This run uses the ASAP7 PDK with modified .lib files. The gates' delay, capacitance and power values were changed, so the results differ from those of the original ASAP7. The other PDK files (.lef, .gds, wire RC) are unchanged.

===== src/rtl/ksk_mgr_slot_reader.sv =====
// Read-side KSK slot controller: finds the slot holding a requested batch, issues RD_NB reads, then releases it.
// Latency: request handshake N -> command valid N+2 on a hit; release pulse one cycle after the final read.
// Backpressure: command held stable until rd_cmd_rdy; one request in flight. Optional checks: KSK_MGR_SLOT_RD_CHECK_EN.
module ksk_mgr_slot_reader #(
   parameter int KSK_SLOT_NB = 8,
   parameter int SLOT_W      = $clog2(KSK_SLOT_NB),
   parameter int BATCH_ID_W  = 8,
   parameter int RD_NB       = 4
) (
   input  logic                   clk,
   input  logic                   s_rst_n,
   input  logic                   wr_fill_vld,
   input  logic [SLOT_W-1:0]      wr_fill_slot,
   input  logic [BATCH_ID_W-1:0]  wr_fill_batch_id,
   input  logic                   rd_req_vld,
   output logic                   rd_req_rdy,
   input  logic [BATCH_ID_W-1:0]  rd_req_batch_id,
   output logic                   rd_cmd_vld,
   input  logic                   rd_cmd_rdy,
   output logic [SLOT_W-1:0]      rd_cmd_slot,
   output logic                   rd_cmd_last,
   output logic                   rel_vld,
   output logic [SLOT_W-1:0]      rel_slot,
   output logic [KSK_SLOT_NB-1:0] slot_filled,
   output logic                   error
);
   localparam int CNT_W = $clog2(RD_NB + 1);

   typedef enum logic [1:0] {IDLE, SEARCH, ISSUE} state_e;

   state_e                  state_q, state_d;
   logic [KSK_SLOT_NB-1:0]  filled_q, filled_d;
   logic [BATCH_ID_W-1:0]   id_q  [KSK_SLOT_NB];
   logic [CNT_W-1:0]        cnt_q [KSK_SLOT_NB];
   logic [BATCH_ID_W-1:0]   req_id_q, req_id_d;
   logic [SLOT_W-1:0]       slot_q, slot_d;
   logic                    last_q, last_d;
   logic                    rdy_q, cmd_vld_q;
   logic                    rel_vld_q, rel_vld_d;
   logic [SLOT_W-1:0]       rel_slot_q, rel_slot_d;
   logic                    hit;
   logic [SLOT_W-1:0]       hit_slot;
   logic                    req_hs, cmd_hs, fill_ok;

   assign req_hs  = rd_req_vld && rdy_q;
   assign cmd_hs  = cmd_vld_q && rd_cmd_rdy;
   // A fill into a slot that is still occupied (even one being released this cycle) is dropped.
   assign fill_ok = wr_fill_vld && !filled_q[wr_fill_slot];

   always_comb begin
      hit      = 1'b0;
      hit_slot = '0;
      for (int i = KSK_SLOT_NB - 1; i >= 0; i--) begin
         if (filled_q[i] && (id_q[i] == req_id_q)) begin
            hit      = 1'b1;
            hit_slot = SLOT_W'(i);
         end
      end
   end

   always_comb begin
      state_d    = state_q;
      req_id_d   = req_id_q;
      slot_d     = slot_q;
      last_d     = last_q;
      rel_vld_d  = 1'b0;
      rel_slot_d = rel_slot_q;
      filled_d   = filled_q;
      if (fill_ok) filled_d[wr_fill_slot] = 1'b1;
      case (state_q)
         IDLE: begin
            if (req_hs) begin
               req_id_d = rd_req_batch_id;
               state_d  = SEARCH;
            end
         end
         SEARCH: begin
            if (hit) begin
               slot_d  = hit_slot;
               last_d  = (cnt_q[hit_slot] == CNT_W'(RD_NB - 1));
               state_d = ISSUE;
            end
         end
         ISSUE: begin
            if (cmd_hs) begin
               state_d = IDLE;
               last_d  = 1'b0;
               if (last_q) begin
                  filled_d[slot_q] = 1'b0;
                  rel_vld_d        = 1'b1;
                  rel_slot_d       = slot_q;
               end
            end
         end
         default: state_d = IDLE;
      endcase
   end

   always_ff @(posedge clk) begin
      if (!s_rst_n) begin
         state_q    <= IDLE;
         filled_q   <= '0;
         req_id_q   <= '0;
         slot_q     <= '0;
         last_q     <= 1'b0;
         rdy_q      <= 1'b0;
         cmd_vld_q  <= 1'b0;
         rel_vld_q  <= 1'b0;
         rel_slot_q <= '0;
         for (int i = 0; i < KSK_SLOT_NB; i++) begin
            id_q[i]  <= '0;
            cnt_q[i] <= '0;
         end
      end else begin
         state_q    <= state_d;
         filled_q   <= filled_d;
         req_id_q   <= req_id_d;
         slot_q     <= slot_d;
         last_q     <= last_d;
         rdy_q      <= (state_d == IDLE);
         cmd_vld_q  <= (state_d == ISSUE);
         rel_vld_q  <= rel_vld_d;
         rel_slot_q <= rel_slot_d;
         if (fill_ok) begin
            id_q[wr_fill_slot]  <= wr_fill_batch_id;
            cnt_q[wr_fill_slot] <= '0;
         end
         if (cmd_hs) cnt_q[slot_q] <= cnt_q[slot_q] + CNT_W'(1);
      end
   end

   assign rd_req_rdy  = rdy_q;
   assign rd_cmd_vld  = cmd_vld_q;
   assign rd_cmd_slot = slot_q;
   assign rd_cmd_last = last_q;
   assign rel_vld     = rel_vld_q;
   assign rel_slot    = rel_slot_q;
   assign slot_filled = filled_q;

`ifdef KSK_MGR_SLOT_RD_CHECK_EN
   logic err_q;
   logic multi_hit;
   logic seen;

   always_comb begin
      multi_hit = 1'b0;
      seen      = 1'b0;
      for (int i = 0; i < KSK_SLOT_NB; i++) begin
         if (filled_q[i] && (id_q[i] == req_id_q)) begin
            if (seen) multi_hit = 1'b1;
            seen = 1'b1;
         end
      end
   end

   always_ff @(posedge clk) begin
      if (!s_rst_n) begin
         err_q <= 1'b0;
      end else if ((wr_fill_vld && filled_q[wr_fill_slot]) || ((state_q == SEARCH) && multi_hit)) begin
         err_q <= 1'b1;
      end
   end

   assign error = err_q;
`else
   assign error = 1'b0;
`endif

endmodule


===== config.mk =====
export PLATFORM = asap7
export DESIGN_NAME = ksk_mgr_slot_reader
export DESIGN_NICKNAME = d
export VERILOG_FILES = /design/src/rtl/ksk_mgr_slot_reader.sv
export SDC_FILE = /design/constraint.sdc
export NUM_CORES = 1
export LEC_CHECK = 0
export BUFFER_PORTS_ARGS = -buffer_cell BUFx2_ASAP7_75t_R
export CAP_MARGIN = 20
export CORE_MARGIN = 1.2
export CORE_UTILIZATION = 30
export CORNER = TC
export DETAILED_ROUTE_END_ITERATION = 10
export SKIP_CTS_REPAIR_TIMING = 1
export SLEW_MARGIN = 20
export SYNTH_ARGS = -nofsm -noshare
export SYNTH_HDL_FRONTEND = slang
export SYNTH_SLANG_ARGS = --single-unit
export TC_NLDM_LIB_FILES = /design/modified/asap7sc7p5t_AO_RVT_TT_nldm_211120.lib /design/modified/asap7sc7p5t_INVBUF_RVT_TT_nldm_220122.lib /design/modified/asap7sc7p5t_OA_RVT_TT_nldm_211120.lib /design/modified/asap7sc7p5t_SIMPLE_RVT_TT_nldm_211120.lib /design/modified/asap7sc7p5t_SEQ_RVT_TT_nldm_220123.lib

===== constraint.sdc =====
# times in ps, capacitances in fF
create_clock -name clk -period 655 [get_ports clk]
set_clock_uncertainty 5 [all_clocks]
set_input_delay 163.75 -clock clk [delete_from_list [all_inputs] [get_ports clk]]
set_output_delay 163.75 -clock clk [all_outputs]
set_load 2 [all_outputs]

===== asap7_excerpts/config.mk =====
# Some lines of asap7/config.mk
# A value set with ?= is a default, which the design's own settings replace.
export DONT_USE_CELLS          = *x1p*_ASAP7* *xp*_ASAP7*
export DONT_USE_CELLS          += SDF* ICG*
export IO_PLACER_H             ?= M4
export IO_PLACER_V             ?= M5
export MIN_ROUTING_LAYER       ?= M2
export MIN_CLK_ROUTING_LAYER   ?= M4
export MAX_ROUTING_LAYER       ?= M7

===== asap7_excerpts/tech.lef =====
# Some lines of asap7/lef/asap7_tech_1x_201209.lef
LAYER M2
  TYPE ROUTING ;
  DIRECTION HORIZONTAL ;
  WIDTH 0.018 ;
  PITCH 0.045 0.036 ;
END M2
LAYER M3
  TYPE ROUTING ;
  DIRECTION VERTICAL ;
  PITCH 0.036 ;
  WIDTH 0.018 ;
END M3
LAYER M4
  TYPE ROUTING ;
  DIRECTION HORIZONTAL ;
  PITCH 0.048 ;
  WIDTH 0.024 ;
END M4
LAYER M5
  TYPE ROUTING ;
  DIRECTION VERTICAL ;
  PITCH 0.048 ;
  WIDTH 0.024 ;
END M5
LAYER M6
  TYPE ROUTING ;
  DIRECTION HORIZONTAL ;
  PITCH 0.064 ;
  WIDTH 0.032 ;
END M6
LAYER M7
  TYPE ROUTING ;
  DIRECTION VERTICAL ;
  PITCH 0.064 ;
  WIDTH 0.032 ;
  TYPE ROUTING ;
  DIRECTION VERTICAL ;
END M7
# Some lines of asap7/lef/asap7sc7p5t_28_R_1x_220121a.lef
SITE asap7sc7p5t
  CLASS CORE ;
  SIZE 0.054 BY 0.270 ;
END asap7sc7p5t

===== asap7_excerpts/setRC.tcl =====
# Some lines of asap7/setRC.tcl
# kohm/um and fF/um, for estimates until the routed wires are extracted.
set_layer_rc -layer M2 -resistance 4.62311E-02 -capacitance 1.84542E-01
set_layer_rc -layer M3 -resistance 3.63251E-02 -capacitance 1.53955E-01
set_layer_rc -layer M4 -resistance 2.03083E-02 -capacitance 1.89434E-01
set_layer_rc -layer M5 -resistance 1.93005E-02 -capacitance 1.71593E-01
set_layer_rc -layer M6 -resistance 1.18619E-02 -capacitance 1.76146E-01
set_layer_rc -layer M7 -resistance 1.25311E-02 -capacitance 1.47030E-01
set_wire_rc -signal -resistance 3.23151E-02 -capacitance 1.73323E-01
set_wire_rc -clock -resistance 5.13971E-02 -capacitance 1.44549E-01

===== asap7_excerpts/modified/cells.lib =====
/* modified .lib: these are not the original PDK's values */
/* An excerpt, not the whole library; the values are the modified ones that the flow read. Cells:
   for some kinds of gate, the type with the most instances after synthesis of run 1. Some cells of
   the worst setup path after layout of run 1 are included. Delay tables are given for some arcs of
   that path, cut to the rows and columns near its slews and loads. The other tables are samples,
   cut to their first index points. Units and nominal conditions, the same in each file, are given
   once. Everything else is left out. */
/* /design/modified/asap7sc7p5t_AO_RVT_TT_nldm_211120.lib (modified) */
library (asap7sc7p5t_AO_RVT_TT_nldm_211120) {
  delay_model : table_lookup;
  capacitive_load_unit (1,ff);
  leakage_power_unit : "1pW";
  time_unit : "1ps";
  voltage_unit : "1V";
  nom_voltage : 0.7;
  lu_table_template (delay_template_7x7_x1) {
    variable_1 : input_net_transition;
    variable_2 : total_output_net_capacitance;
  }
  cell (AO32x1_ASAP7_75t_R) {
    area : 0.11664;
    leakage_power () {
      value : 168.906;
    }
    pin (Y) {
      direction : output;
      function : "(A1 * A2 * A3) + (B1 * B2)";
      max_capacitance : 46.08;
      timing () {
        related_pin : "A1";
        timing_sense : positive_unate;
        timing_type : combinational;
        cell_rise (delay_template_7x7_x1) {
          index_1 ("5, 10");
          index_2 ("0.72, 1.44, 2.88");
          values ( \
            "21.6781, 25.2735, 31.5729", \
            "22.9451, 26.593, 32.8901" \
          );
        }
      }
    }
    pin (A1) {
      direction : input;
      capacitance : 0.482303;
    }
    pin (A2) {
      direction : input;
      capacitance : 0.400197;
    }
    pin (A3) {
      direction : input;
      capacitance : 0.446714;
    }
    pin (B1) {
      direction : input;
      capacitance : 0.425329;
    }
    pin (B2) {
      direction : input;
      capacitance : 0.385088;
    }
  }
}
/* /design/modified/asap7sc7p5t_INVBUF_RVT_TT_nldm_220122.lib (modified) */
library (asap7sc7p5t_INVBUF_RVT_TT_nldm_211120) {
  lu_table_template (delay_template_7x7_x1) {
    variable_1 : input_net_transition;
    variable_2 : total_output_net_capacitance;
  }
  power_lut_template (power_template_7x7_x1) {
    variable_1 : input_transition_time;
    variable_2 : total_output_net_capacitance;
  }
  cell (BUFx2_ASAP7_75t_R) {
    area : 0.0729;
    leakage_power () {
      value : 167.804;
    }
    pin (Y) {
      direction : output;
      function : "A";
      max_capacitance : 92.16;
      timing () {
        related_pin : "A";
        timing_sense : positive_unate;
        timing_type : combinational;
        cell_fall (delay_template_7x7_x1) {
          index_1 ("40, 80");
          index_2 ("1.44, 2.88");
          values ( \
            "53.5802, 59.1562", \
            "69.2966, 75.3041" \
          );
        }
      }
      internal_power () {
        related_pin : "A";
        rise_power (power_template_7x7_x1) {
          index_1 ("5, 10");
          index_2 ("1.44, 2.88, 5.76");
          values ( \
            "0.267641, 0.28044, 0.291998", \
            "0.262028, 0.273764, 0.286853" \
          );
        }
      }
    }
    pin (A) {
      direction : input;
      capacitance : 0.507565;
    }
  }
  cell (INVx1_ASAP7_75t_R) {
    area : 0.04374;
    leakage_power () {
      value : 66.5064;
    }
    pin (Y) {
      direction : output;
      function : "!A";
      max_capacitance : 46.08;
      timing () {
        related_pin : "A";
        timing_sense : negative_unate;
        timing_type : combinational;
        cell_fall (delay_template_7x7_x1) {
          index_1 ("80, 160");
          index_2 ("2.88, 5.76");
          values ( \
            "30.8728, 43.8425", \
            "41.2599, 59.2673" \
          );
        }
      }
    }
    pin (A) {
      direction : input;
      capacitance : 0.595131;
    }
  }
}
/* /design/modified/asap7sc7p5t_OA_RVT_TT_nldm_211120.lib (modified) */
library (asap7sc7p5t_OA_RVT_TT_nldm_211120) {
  lu_table_template (delay_template_7x7_x1) {
    variable_1 : input_net_transition;
    variable_2 : total_output_net_capacitance;
  }
  power_lut_template (power_template_7x7_x1) {
    variable_1 : input_transition_time;
    variable_2 : total_output_net_capacitance;
  }
  cell (OA211x2_ASAP7_75t_R) {
    area : 0.11664;
    leakage_power () {
      value : 329.568;
    }
    pin (Y) {
      direction : output;
      function : "(A1 * B * C) + (A2 * B * C)";
      max_capacitance : 92.16;
      timing () {
        related_pin : "A1";
        timing_sense : positive_unate;
        timing_type : combinational;
        cell_rise (delay_template_7x7_x1) {
          index_1 ("5, 10");
          index_2 ("1.44, 2.88, 5.76");
          values ( \
            "37.2504, 43.1786, 53.0763", \
            "39.2455, 45.1811, 55.0672" \
          );
        }
      }
      internal_power () {
        related_pin : "C";
        when : "(!A1 * A2 * B)";
        rise_power (power_template_7x7_x1) {
          index_1 ("5, 10, 20");
          index_2 ("1.44, 2.88");
          values ( \
            "0.22259, 0.229902", \
            "0.220259, 0.227735", \
            "0.218598, 0.225501" \
          );
        }
      }
    }
    pin (A1) {
      direction : input;
      capacitance : 0.400235;
    }
    pin (A2) {
      direction : input;
      capacitance : 0.423865;
    }
    pin (B) {
      direction : input;
      capacitance : 0.322926;
    }
    pin (C) {
      direction : input;
      capacitance : 0.331652;
    }
  }
}
/* /design/modified/asap7sc7p5t_SIMPLE_RVT_TT_nldm_211120.lib (modified) */
library (asap7sc7p5t_SIMPLE_RVT_TT_nldm_211120) {
  lu_table_template (delay_template_7x7_x1) {
    variable_1 : input_net_transition;
    variable_2 : total_output_net_capacitance;
  }
  cell (AND3x1_ASAP7_75t_R) {
    area : 0.08748;
    leakage_power () {
      value : 114.866;
    }
    pin (Y) {
      direction : output;
      function : "(A * B * C)";
      max_capacitance : 46.08;
      timing () {
        related_pin : "A";
        timing_sense : positive_unate;
        timing_type : combinational;
        cell_rise (delay_template_7x7_x1) {
          index_1 ("5, 10, 20");
          index_2 ("0.72, 1.44");
          values ( \
            "30.4454, 35.703", \
            "32.2466, 37.5699", \
            "36.2305, 41.4007" \
          );
        }
      }
    }
    pin (A) {
      direction : input;
      capacitance : 0.648731;
    }
    pin (B) {
      direction : input;
      capacitance : 0.608317;
    }
    pin (C) {
      direction : input;
      capacitance : 0.607519;
    }
  }
  cell (NAND2x1_ASAP7_75t_R) {
    area : 0.08748;
    leakage_power () {
      value : 168.786;
    }
    pin (Y) {
      direction : output;
      function : "(!A) + (!B)";
      max_capacitance : 46.08;
      timing () {
        related_pin : "A";
        timing_sense : negative_unate;
        timing_type : combinational;
        cell_rise (delay_template_7x7_x1) {
          index_1 ("5, 10, 20");
          index_2 ("0.72, 1.44");
          values ( \
            "11.1035, 14.2752", \
            "12.939, 16.2148", \
            "16.8532, 20.0673" \
          );
        }
      }
    }
    pin (A) {
      direction : input;
      capacitance : 1.11891;
    }
    pin (B) {
      direction : input;
      capacitance : 1.11907;
    }
  }
  cell (NOR2x1_ASAP7_75t_R) {
    area : 0.08748;
    leakage_power () {
      value : 105.04;
    }
    pin (Y) {
      direction : output;
      function : "(!A * !B)";
      max_capacitance : 46.08;
      timing () {
        related_pin : "A";
        timing_sense : negative_unate;
        timing_type : combinational;
        cell_rise (delay_template_7x7_x1) {
          index_1 ("5, 10, 20");
          index_2 ("0.72, 1.44, 2.88");
          values ( \
            "12.3449, 16.0767, 23.4285", \
            "14.3448, 18.1061, 25.4961", \
            "17.5202, 21.7056, 29.1352" \
          );
        }
      }
    }
    pin (A) {
      direction : input;
      capacitance : 0.871183;
    }
    pin (B) {
      direction : input;
      capacitance : 0.884947;
    }
  }
  cell (OR3x1_ASAP7_75t_R) {
    area : 0.08748;
    leakage_power () {
      value : 116.568;
    }
    pin (Y) {
      direction : output;
      function : "(A) + (B) + (C)";
      max_capacitance : 46.08;
      timing () {
        related_pin : "A";
        timing_sense : positive_unate;
        timing_type : combinational;
        cell_rise (delay_template_7x7_x1) {
          index_1 ("5, 10");
          index_2 ("0.72, 1.44, 2.88");
          values ( \
            "17.1631, 21.1108, 28.6131", \
            "19.3247, 23.265, 30.7791" \
          );
        }
      }
    }
    pin (A) {
      direction : input;
      capacitance : 0.508698;
    }
    pin (B) {
      direction : input;
      capacitance : 0.475633;
    }
    pin (C) {
      direction : input;
      capacitance : 0.475879;
    }
  }
  cell (TIELOx1_ASAP7_75t_R) {
    area : 0.04374;
    leakage_power () {
      value : 3.74163;
    }
    pin (L) {
      direction : output;
      function : "0";
    }
  }
  cell (XNOR2x2_ASAP7_75t_R) {
    area : 0.16038;
    leakage_power () {
      value : 307.498;
    }
    pin (Y) {
      direction : output;
      function : "(A * B) + (!A * !B)";
      max_capacitance : 92.16;
      timing () {
        related_pin : "A";
        timing_sense : positive_unate;
        timing_type : combinational;
        when : "B";
        cell_rise (delay_template_7x7_x1) {
          index_1 ("5, 10, 20");
          index_2 ("1.44, 2.88, 5.76");
          values ( \
            "20.78, 24.287, 30.3094", \
            "21.8756, 25.3821, 31.4058", \
            "24.009, 27.5038, 33.5051" \
          );
        }
      }
    }
    pin (A) {
      direction : input;
      capacitance : 1.05047;
    }
    pin (B) {
      direction : input;
      capacitance : 1.01558;
    }
  }
}
/* /design/modified/asap7sc7p5t_SEQ_RVT_TT_nldm_220123.lib (modified) */
library (asap7sc7p5t_SEQ_RVT_TT_nldm_220123) {
  lu_table_template (delay_template_7x7) {
    variable_1 : input_net_transition;
    variable_2 : total_output_net_capacitance;
  }
  power_lut_template (passive_power_template_7x1) {
    variable_1 : input_transition_time;
  }
  cell (DFFHQNx1_ASAP7_75t_R) {
    area : 0.2916;
    leakage_power () {
      value : 353.795;
    }
    pin (QN) {
      direction : output;
      function : "IQN";
      max_capacitance : 46.08;
      timing () {
        related_pin : "CLK";
        timing_sense : non_unate;
        timing_type : rising_edge;
        cell_rise (delay_template_7x7) {
          index_1 ("20, 40");
          index_2 ("5.76, 11.52, 23.04");
          values ( \
            "114.65, 149.393, 216.502", \
            "122.595, 157.358, 224.443" \
          );
        }
      }
    }
    pin (CLK) {
      direction : input;
      capacitance : 0.484231;
      internal_power () {
        when : "(!D * !QN)";
        fall_power (passive_power_template_7x1) {
          index_1 ("5, 10");
          values ( \
            "0.912401, 0.906944" \
          );
        }
      }
    }
    pin (D) {
      direction : input;
      capacitance : 0.569998;
    }
    ff (IQN,IQNN) {
      clocked_on : "CLK";
      next_state : "!D";
    }
  }
}

# results with the modified .lib
Word-level counts from Yosys, hierarchy flattened. Memory sizes are Yosys's and may differ from the RTL's. A register that Yosys moved wholly into a read port is not among the register bits. Index checks and enable logic that the tools add are counted.

Logic and storage cells: 110. Memory bits (writable): 88. Input port bits: 24. Bits in latches: 0. Flip-flop bits (word level): 28. Memories kept: 2. Output and inout port bits: 19. Memory bits (read-only): 0.

Shifts and indexed selects: 0. Multipliers: 0. Add/subtract/negate cells: 1. Multiplexer cells: 52. Reduce and logical (&&, ||, !) cells: 25. Bitwise gates (word level): 3. Div/mod/pow operators: 0. Order comparisons: 4. Equality and inequality tests: 14.

Memory list: id_q (words 8, bits a word 8, rd ports 8, clocked after Yosys merged registers in 0, write ports 8, line 33) `logic [BATCH_ID_W-1:0] id_q [KSK_SLOT_NB];`; cnt_q (words 8, bits a word 3, rd ports 2, clocked after Yosys merged registers in 1, write ports 8, line 34) `logic [CNT_W-1:0] cnt_q [KSK_SLOT_NB];`.

Operator list (number): $eq 8x8->1 (8); $mux 3 (15); $mux 8 (5); $mux 1 (24); $logic_and 1x1->1 (13); $reduce_and 3->1 (3); $and 8x8->8 (1); $lt 3x4->1 const B (2); $not 8->8 (1); $or 8x8->8 (1); $reduce_or 8->1 (1); $demux 1 s3 (2); $ge 3x1->1 const B (2); $mux 2 (3); $pmux 2 s3 (1); $reduce_or 3->1 (2); $eq 2x2->1 const B (2); $logic_not 2->1 (2); $ne 2x2->1 const B (2); $reduce_and 2->1 (2); $add 3x1->3 const B (1); $bmux 1 s3 (1); $eq 3x2->1 const B (1); $eq 2x1->1 const B (1); other kinds (3) (3).

Longest topological paths before layout. Gate-level depths: netlist of run 1. An unclocked memory read counts as a cell.

Depth after elaboration: 15. Gate-level depth with buffers: 11. Gate-level depth less buffers: 9.

Worst setup path after synthesis of run 1. OpenSTA, ideal clock, no wires.

Path kind: input port to flip-flop. Start point: input port wr_fill_slot[0]. End point: memory id_q[3][0]. Setup slack: 44.7 ps. Stages on the path: 11. Required time: 620.9 ps. Buffers on the path: 4. Data arrival time: 576.1 ps. Setup time: 29.1 ps. Path through: BUFx6f > AND2x4 > OA211x2 > INVx1 > OA211x2 > AND3x4 > BUFx12f > NAND2x2 > BUFx12f > OA211x2 > BUFx6f.

RTL lines: from (decl) (line 13) `input logic [SLOT_W-1:0] wr_fill_slot,`; to (decl) (line 33).

Worst setup path in the final report of run 1.
Start point: register slot_q[1], in the netlist rd_cmd_slot[1]. End point: output port rd_cmd_slot[1].

RTL lines: from (decl) (line 36) `logic [SLOT_W-1:0] slot_q, slot_d;`; from (signal assigned) (line 118) `slot_q <= slot_d;`; to (decl) (line 20) `output logic [SLOT_W-1:0] rd_cmd_slot,`.

No word-level cell between the ends.

The excerpt's cells in the synthesized netlist of run 1.
Instances and area: DFFHQNx1 (number 118, area of all instances 34.409 sq um); BUFx2 (number 116, area of all instances 8.456 sq um); INVx1 (number 91, area of all instances 3.980 sq um); OA211x2 (number 61, area of all instances 7.115 sq um); NAND2x1 (number 59, area of all instances 5.161 sq um); AO32x1 (number 53, area of all instances 6.182 sq um); XNOR2x2 (number 37, area of all instances 5.934 sq um); NOR2x1 (number 36, area of all instances 3.149 sq um); OR3x1 (number 20, area of all instances 1.750 sq um); AND3x1 (number 17, area of all instances 1.487 sq um); TIELOx1 (number 1, area of all instances 0.044 sq um); types not in the excerpt (26) (number 153, area of all instances 18.837 sq um); total (number 762, area of all instances 96.505 sq um).

Worst setup path after layout of run 1, arc by arc. With extracted wires. A load is pins plus wire; the timer also models wire resistance, so a delay can differ from the table's value at that load.

Path kind: flip-flop to output port. Launch clock arrival: 156.9 ps.

Arcs: DFFHQNx1 (timing arc CLK to QN, transitions rise to rise, input wire delay 0.0 ps, input transition 28.6 ps, load 9.99 fF, arc delay 142.7 ps, arrival at the output 299.6 ps); INVx1 (timing arc A to Y, transitions rise to fall, input wire delay 1.9 ps, input transition 148.3 ps, load 4.90 fF, arc delay 51.4 ps, arrival at the output 352.9 ps); BUFx2 (timing arc A to Y, transitions fall to fall, input wire delay 1.1 ps, input transition 65.1 ps, load 2.23 fF, arc delay 66.5 ps, arrival at the output 420.5 ps).

Data arrival time: 420.7 ps. Required time: 486.2 ps. Setup slack: 65.5 ps.

# results with the modified .lib
==> flow_metrics.py, run 1 <==
metrics = {
    "final_layout": {
        "drive_gt1_share_pct": 33.1,
        "nets": 711,
        "final_core_util_pct": 30.9,
        "syn2layout_area_growth_pct": 0.438,
        "n_antenna_cell": 0,
        "fill_cells": 1424,
        "stdcell_area_sq_um": 96.9,
    },
    "worst_setup_path": {
        "critPathLaunchType": "flip-flop",
        "reg2reg_slack_ps": 83,
        "critical_path_arrival_ps": 421,
        "r2r_start": "req_id_q[5]$_SDFFE_PN0P_",
        "reg2regPathDepth": 9,
        "critPathMaxFanout": 10,
        "worstSetupEndpointType": "output port",
        "r2r-end": "rd_cmd_last$_SDFFE_PN0P_",
        "cp_data_required_time_ps": 486,
        "worst-setup-path-type": "flip-flop to output port",
    },
    "timing": {
        "finalSetupViolations": 0,
        "setup_tns_ps": 0,
        "fin_crit_ps": 589,
        "relSlewSlack_pct": 42.5,
        "rsz0062_at_grt": "false",
        "tightestPinTransition_ps": 184,
        "fmax_mhz": 1700,
        "finalHoldViolations": 0,
        "min_period_over_period_pct": 90.0,
        "finalMaxSlewViolations": 0,
    },
    "clock_tree": {
        "root_buffer": "BUFx4",
        "cts_tree": "built",
        "cts.path.max_buffers": 2,
        "path_clk_slew_ps": 29,
        "cts.sinks": 118,
        "clock_latency_ps": 158,
        "htreeDepth": 4,
        "numCtsBuffers": 17,
    },
    "drt": {
        "route.detailed.drc": 0,
        "drt_iter0_drc": 227,
        "route.detailed.wl_per_inst_um": 2.50,
        "drtAntennaViolNets": 0,
        "dr.pass1.iters": 4,
        "vias": 6143,
        "viasPerCell": 7.40,
        "drt_wl_total_um": 2080,
    },
    "pwr": {
        "p_leak_nw": 133,
        "irDropWorstVdd_mv": 2.16,
        "power_density_nw_per_um2": 7520,
    },
    "place": {
        "detailed_place_hpwl_um": 1500,
        "port-buffer-count": 41,
        "placed_cell_area_sq_um": 92.3,
        "gp_congestion": 0.561,
    },
    "synthesis": {
        "synth-seq-cells": 118,
        "synth_cell_type_count": 37,
        "yosysWarnings": 1,
        "synth.area.top_cells": "DFFHQNx1, BUFx2, OA211x2",
        "async_flop_share_pct": 0,
        "synth_area_leader_cell": "DFFHQNx1",
        "ys_seq_area_share_pct": 35.7,
        "syn_area_sq_um": 96.5,
        "syn_nets": 786,
        "ys.flop_type": "DFFHQNx1",
        "synth_cells": 762,
        "synth_top_area_share_pct": 35.7,
        "syn_avg_cell_area_sq_um": 0.127,
    },
    "global_route": {
        "grt_start_max_net_pins": 54,
        "grt_pass1_wl_um": 3100,
        "grt_pass1_vias": 5465,
        "overflow": 0,
        "grtUsageTotal_pct": 6.14,
    },
    "min_path": {
        "hold_depth": 2,
        "worstHoldStart": "rd_req_batch_id[3]",
        "hold_path.class": "input port to flip-flop",
        "whs_endpoint": "req_id_q[3]$_SDFFE_PN0P_",
    },
    "flow_run": {
        "timing.max_cap.violations": 0,
    },
    "floorplan": {
        "dieArea_sq_um": 414,
        "fp.dieW_um": 20.3,
        "die_h_um": 20.3,
        "start_util_pct": 30.8,
        "coreArea_sq_um": 314,
        "ios": 43,
        "num_rows": 65,
    },
    "outcome": {
        "outcome": "finished clean",
    },
}
[synth_stat cells (3+ instances only)]
master    instances
AO32x1           53
AND3x1           17
XOR2x2           23
AND4x1           15
OR2x2             5
OR4x1             8
BUFx3            10
OA21x2            9
XNOR2x2          37
OR3x1            20
NAND2x2           3
AOI21x1           6
OA211x2          61
DFFHQNx1        118
AND2x2           10
NOR2x1           36
BUFx6f           11
BUFx2           116
NAND2x1          59
NOR3x1            4
AO21x1           19
AO22x1           12
OAI21x1           3
INVx1            91
[per-stage QoR]
stage	worst slack, ps	hold WS, ps	total power [mW]	instances
after floorplan	44.7	82.5	0.457	762
after global placement	68.3	84.1	0.458	796
after detailed placement	66.3	84.1	0.459	798
after CTS	61.2	46.2	0.731	830
after global routing	44.7	42.3	0.742	830
final	65.5	50.5	0.729	830
[state kept, by name, summed over array words and instances (netlist names), named ones only]
register	cells
rd_cmd_slot	3
req_id_q	8
id_q	64
rel_slot	3
rd_req_rdy	1
cnt_q	24
rel_vld	1
state_q	2
rd_cmd_last	1
slot_filled	8
[power by group]
part | total, mW | leakage (nW) | switching [mW] | internal (mW)
Combinational | 0.0837 | 84.5 | 0.0316 | 0.0519
Sequential | 0.360 | 40.0 | 0.0101 | 0.350
Clock | 0.285 | 8.04 | 0.0949 | 0.190
[critical path: stages, from the launching register on]
cell      delay (ps)
DFFHQNx1         143
INVx1             51
BUFx2             67
[layer usage]
layer,vias to the layer above,wire (um),global-route usage (%)
M1,2360,-,-
M2,3419,870,14.7
M3,312,1010,12.0
M4,50,138,1.14
M5,2,60,2.05
M6,0,2,0
M7,-,0,0
[layout make-up]
| class | count | area (sq um) | area share (%) |
|---|---|---|---|
| inverters | 91 | 3.98 | 4.11 |
| repair buffers | 46 | 3.56 | 3.67 |
| multi-input cells | 412 | 46.5 | 48.0 |
| clock inverters | 12 | 0.977 | 1.01 |
| flip-flops and latches | 118 | 34.4 | 35.5 |
| clock buffers | 20 | 3.67 | 3.79 |
| well taps | 130 | 3.79 | 3.91 |
| tie cells | 1 | 0.0437 | 0.0451 |
[placed cells by master (no fill, tap or decap), types with 2 or more instances in the layout]
cell type	instances
NAND2x2	3
OR3x1	20
AOI211x1	2
BUFx2	41
NOR2x1	36
AND3x4	2
AO21x1	19
OA211x2	61
NOR3x1	4
BUFx10	16
INVx1	91
AOI21x1	6
AO22x1	12
XOR2x2	23
BUFx4f	4
AO32x1	53
NAND2x1	59
INVx3	6
INVx4	5
BUFx3	3
OR2x2	5
DFFHQNx1	118
XNOR2x2	37
AND4x1	15
AND2x2	10
OAI21x1	3
OA21x2	9
OR4x1	8
AND3x1	17
[worst max-delay path by stage]
stage | from | to | slack (ps) | cells after the start
floorplan | wr_fill_slot[0] | id_q[3][0]$_SDFFCE_PN0P_ | 45 | 11
finish | rd_cmd_slot[1]$_SDFFE_PN0P_ | rd_cmd_slot[1] | 66 | 2
global route | rd_cmd_slot[1]$_SDFFE_PN0P_ | rd_cmd_slot[1] | 45 | 2
global placement | wr_fill_slot[0] | id_q[7][6]$_SDFFCE_PN0P_ | 68 | 8
CTS | rd_cmd_slot[1]$_SDFFE_PN0P_ | rd_cmd_slot[1] | 61 | 2
detailed placement | wr_fill_slot[0] | id_q[7][7]$_SDFFCE_PN0P_ | 66 | 8
[cell families (layout without fill, tap and decap cells)]
logic type / Yosys count / count (layout) / share of synthesized area (%)
compound gates: 169 / 169 / 20.3
other cells: 1 / 1 / 0.0453
flops: 118 / 118 / 35.7
buf+inv: 231 / 169 / 16.1
simple gates: 182 / 182 / 17.7
xor+xnor: 61 / 61 / 10.2
(Power assumes the default switching activity.)
==> run 2, diff against run 1 <==
--- a/config.mk
+++ b/config.mk
@@ -5,6 +5,7 @@
 export SDC_FILE = /design/constraint.sdc
 export NUM_CORES = 1
 export LEC_CHECK = 0
+export ABC_AREA = 1
 export BUFFER_PORTS_ARGS = -buffer_cell BUFx2_ASAP7_75t_R
 export CAP_MARGIN = 20
 export CORE_MARGIN = 1.2
==> constraint.sdc (replaced) <==
# times in ps, capacitances in fF
create_clock -name clk -period 655 [get_ports clk]
set_clock_uncertainty 5 [all_clocks]
set_input_delay 163.75 -clock clk [delete_from_list [all_inputs] [get_ports clk]]
set_output_delay 163.75 -clock clk [all_outputs]
set_load 0.5 [all_outputs]
# results with the modified .lib
==> run 2 against run 1 <==
Sequential cell count did not move. Routed wire length fell by 5.1%. Critical path depth did not move. First-iteration DRC count fell by 29%. Setup slack improved by 29 ps. Critical path type unchanged. Clock power barely moved. Non-clock buffer count fell by 2. Total power rose by 0.36%. Via count rose by 0.23%.
==> flow_metrics.py, run 2 <==
metrics = {
    "outcome": {
        "outcome": "finished clean",
    },
    "worst_setup_path": {
        "critPathSlowestCell": "DFFHQNx1",
        "crit_buf_inv": 2,
        "cp_data_required_time_ps": 486,
        "worst-setup-path-type": "flip-flop to output port",
        "critical_path_arrival_ps": 391,
        "cp_cell_sequence": "INVx1 > BUFx2",
        "r2r-end": "state_q[1]$_SDFF_PN0_",
        "reg2regPathDepth": 12,
        "worstSetupEndpointType": "output port",
        "cp_top_family": "flip-flops",
        "r2r_start": "req_id_q[7]$_SDFFE_PN0P_",
        "critPathMaxFanout": 9,
        "critPathMaxStageDelay_ps": 123,
        "critPathLaunchType": "flip-flop",
        "reg2reg_slack_ps": 142,
    },
    "place": {
        "gp_congestion": 0.557,
        "dp_cells": 848,
        "pre_cts_slack_ps": 77.9,
        "detailed_place_hpwl_um": 1480,
        "port-buffer-count": 41,
    },
    "floorplan": {
        "dieArea_sq_um": 412,
        "ios": 43,
        "die_h_um": 20.3,
        "coreArea_sq_um": 313,
        "num_rows": 65,
        "fp.dieW_um": 20.3,
        "start_util_pct": 30.7,
    },
    "synthesis": {
        "synth_common_cells": "INVx1, DFFHQNx1, AO32x1",
        "synth_area_leader_cell": "DFFHQNx1",
        "syn_area_sq_um": 96.1,
        "synth_cells": 782,
        "synth-seq-cells": 118,
        "ys.flop_type": "DFFHQNx1",
        "synth_top_area_share_pct": 35.8,
        "async_flop_share_pct": 0,
        "yosysWarnings": 1,
        "ys_seq_area_share_pct": 35.8,
        "synth.area.top_cells": "DFFHQNx1, AO32x1, INVx1",
        "syn_nets": 806,
        "syn_avg_cell_area_sq_um": 0.123,
        "synth_cell_type_count": 35,
        "yosysMostFrequentCell": "INVx1",
    },
    "drt": {
        "dr.pass1.iters": 4,
        "drt_iter0_drc": 161,
        "viasPerCell": 7.00,
        "route.detailed.drc": 0,
        "vias": 6157,
        "drt_wl_total_um": 1970,
        "route.detailed.wl_per_inst_um": 2.24,
        "drtAntennaViolNets": 0,
    },
    "global_route": {
        "grt_start_max_net_pins": 45,
        "grtUsageTotal_pct": 5.83,
        "overflow": 0,
        "grt_pass1_vias": 5483,
        "grt_pass1_wl_um": 2960,
    },
    "final_layout": {
        "layout.cells.most_common_list": "INVx1, DFFHQNx1, AO32x1",
        "reg_top3": "id_q: 64 flops, cnt_q: 24 flops",
        "largest_reg_flops": 64,
        "syn2layout_area_growth_pct": 2.03,
        "n_antenna_cell": 0,
        "drive_gt1_share_pct": 26.7,
        "nets": 761,
        "fill_cells": 1506,
        "layout_commonest_cell": "INVx1",
        "regMostFlops": "id_q",
        "finalNonFillerCells": 880,
    },
    "clock_tree": {
        "numCtsBuffers": 17,
        "path_clk_slew_ps": 29,
        "cts.sinks": 118,
        "cts_tree": "built",
        "clock_latency_ps": 158,
        "htreeDepth": 4,
        "cts.path.max_buffers": 2,
        "root_buffer": "BUFx4",
    },
    "timing": {
        "final.setup.worst_slack_ps": 94.8,
        "tightestPinTransition_ps": 207,
        "min_period_over_period_pct": 85.5,
        "fin_crit_ps": 560,
        "finalSetupViolations": 0,
        "relSlewSlack_pct": 35.2,
        "finalMaxSlewViolations": 0,
        "finalHoldViolations": 0,
        "fmax_mhz": 1790,
        "rsz0062_at_grt": "false",
        "setup_tns_ps": 0,
    },
    "pwr": {
        "clockPowerShare_pct": 39.0,
        "switching_power_mw": 0.144,
        "seq_power_share_pct": 49.1,
        "p_leak_nw": 130,
        "internal-power_mw": 0.588,
        "switching_share_pct": 19.6,
        "irDropWorstVdd_mv": 2.48,
        "power_density_nw_per_um2": 7450,
        "total_power_mw": 0.731,
        "pwr-share-comb_pct": 11.9,
    },
    "min_path": {
        "worstHoldStart": "rd_req_batch_id[0]",
        "hold_path.class": "input port to flip-flop",
        "hold_depth": 3,
        "whs_endpoint": "req_id_q[0]$_SDFFE_PN0P_",
    },
    "flow_run": {
        "timing.max_cap.violations": 0,
    },
}
-- run 2: worst register-to-register path: cells and delay by family, from the launching register on --
family | cells | stage delay, ps
AND/OR/NAND/NOR | 6 | 178
buffers and inverters | 4 | 94
AO/OA/AOI/OAI | 2 | 64
flip-flops | 1 | 151
-- run 2: worst max-delay path by stage --
stage | startpoint | endpoint | slack, ps | cells after the start
after CTS | rd_cmd_slot[2]$_SDFFE_PN0P_ | rd_cmd_slot[2] | 92 | 2
after global routing | rd_cmd_slot[0]$_SDFFE_PN0P_ | rd_cmd_slot[0] | 79 | 2
after floorplan | wr_fill_slot[0] | id_q[0][0]$_SDFFCE_PN0P_ | 125 | 11
after detailed placement | wr_fill_slot[0] | id_q[3][5]$_SDFFCE_PN0P_ | 78 | 9
final | rd_cmd_slot[2]$_SDFFE_PN0P_ | rd_cmd_slot[2] | 95 | 2
after global placement | wr_fill_slot[0] | id_q[1][0]$_SDFFCE_PN0P_ | 80 | 9
-- run 2: cell families (layout without fill, tap and decap cells) --
logic type | after synthesis | in the layout | synth area share [%]
buffers and inverters | 269 | 237 | 17.7
AOI/OAI and AO/OA | 188 | 188 | 22.5
other | 1 | 1 | 0.0455
xor gates and xnor gates | 54 | 54 | 9.01
and+or+nand+nor | 152 | 152 | 15.0
DFF | 118 | 118 | 35.8
-- run 2: metrics by stage --
step	utilization (%)	area (sq um)	hold WS (ps)
2_1_floorplan	-	96.1	73.2
6_report	31.4	98.1	47.3
3_5_place_dp	29.9	93.4	77.0
4_1_cts	31.4	98.1	43.8
3_3_place_gp	29.9	93.4	76.9
5_1_grt	31.4	98.1	38.2
-- run 2: layout make-up --
type                            count  area [sq um]  area share (%)
Sequential cell                   118          34.4            35.1
Tap cell                          130          3.79            3.86
Multi-Input combinational cell    394          44.7            45.6
Timing Repair Buffer               44          3.31            3.37
Inverter                          161          7.19            7.33
Tie cell                            1        0.0437          0.0446
Clock inverter                     12          1.02            1.04
Clock buffer                       20          3.63            3.70
-- run 2: power groups by stage --
stage          logic, mW  registers (mW)  clock network [mW]
2_1_floorplan     0.0902           0.368                   0
3_3_place_gp      0.0870           0.374                   0
3_5_place_dp      0.0872           0.374                   0
4_1_cts           0.0873           0.359               0.287
5_1_grt           0.0909           0.360               0.295
6_report          0.0872           0.359               0.285
-- run 2: per-layer routing --
metal	vias to the layer above	track usage (%)	routed length, um
M7	-	0	0
M6	0	0	0
M5	0	1.56	59
M4	46	1.89	135
M3	268	11.4	934
M2	3396	13.6	843
M1	2447	-	-
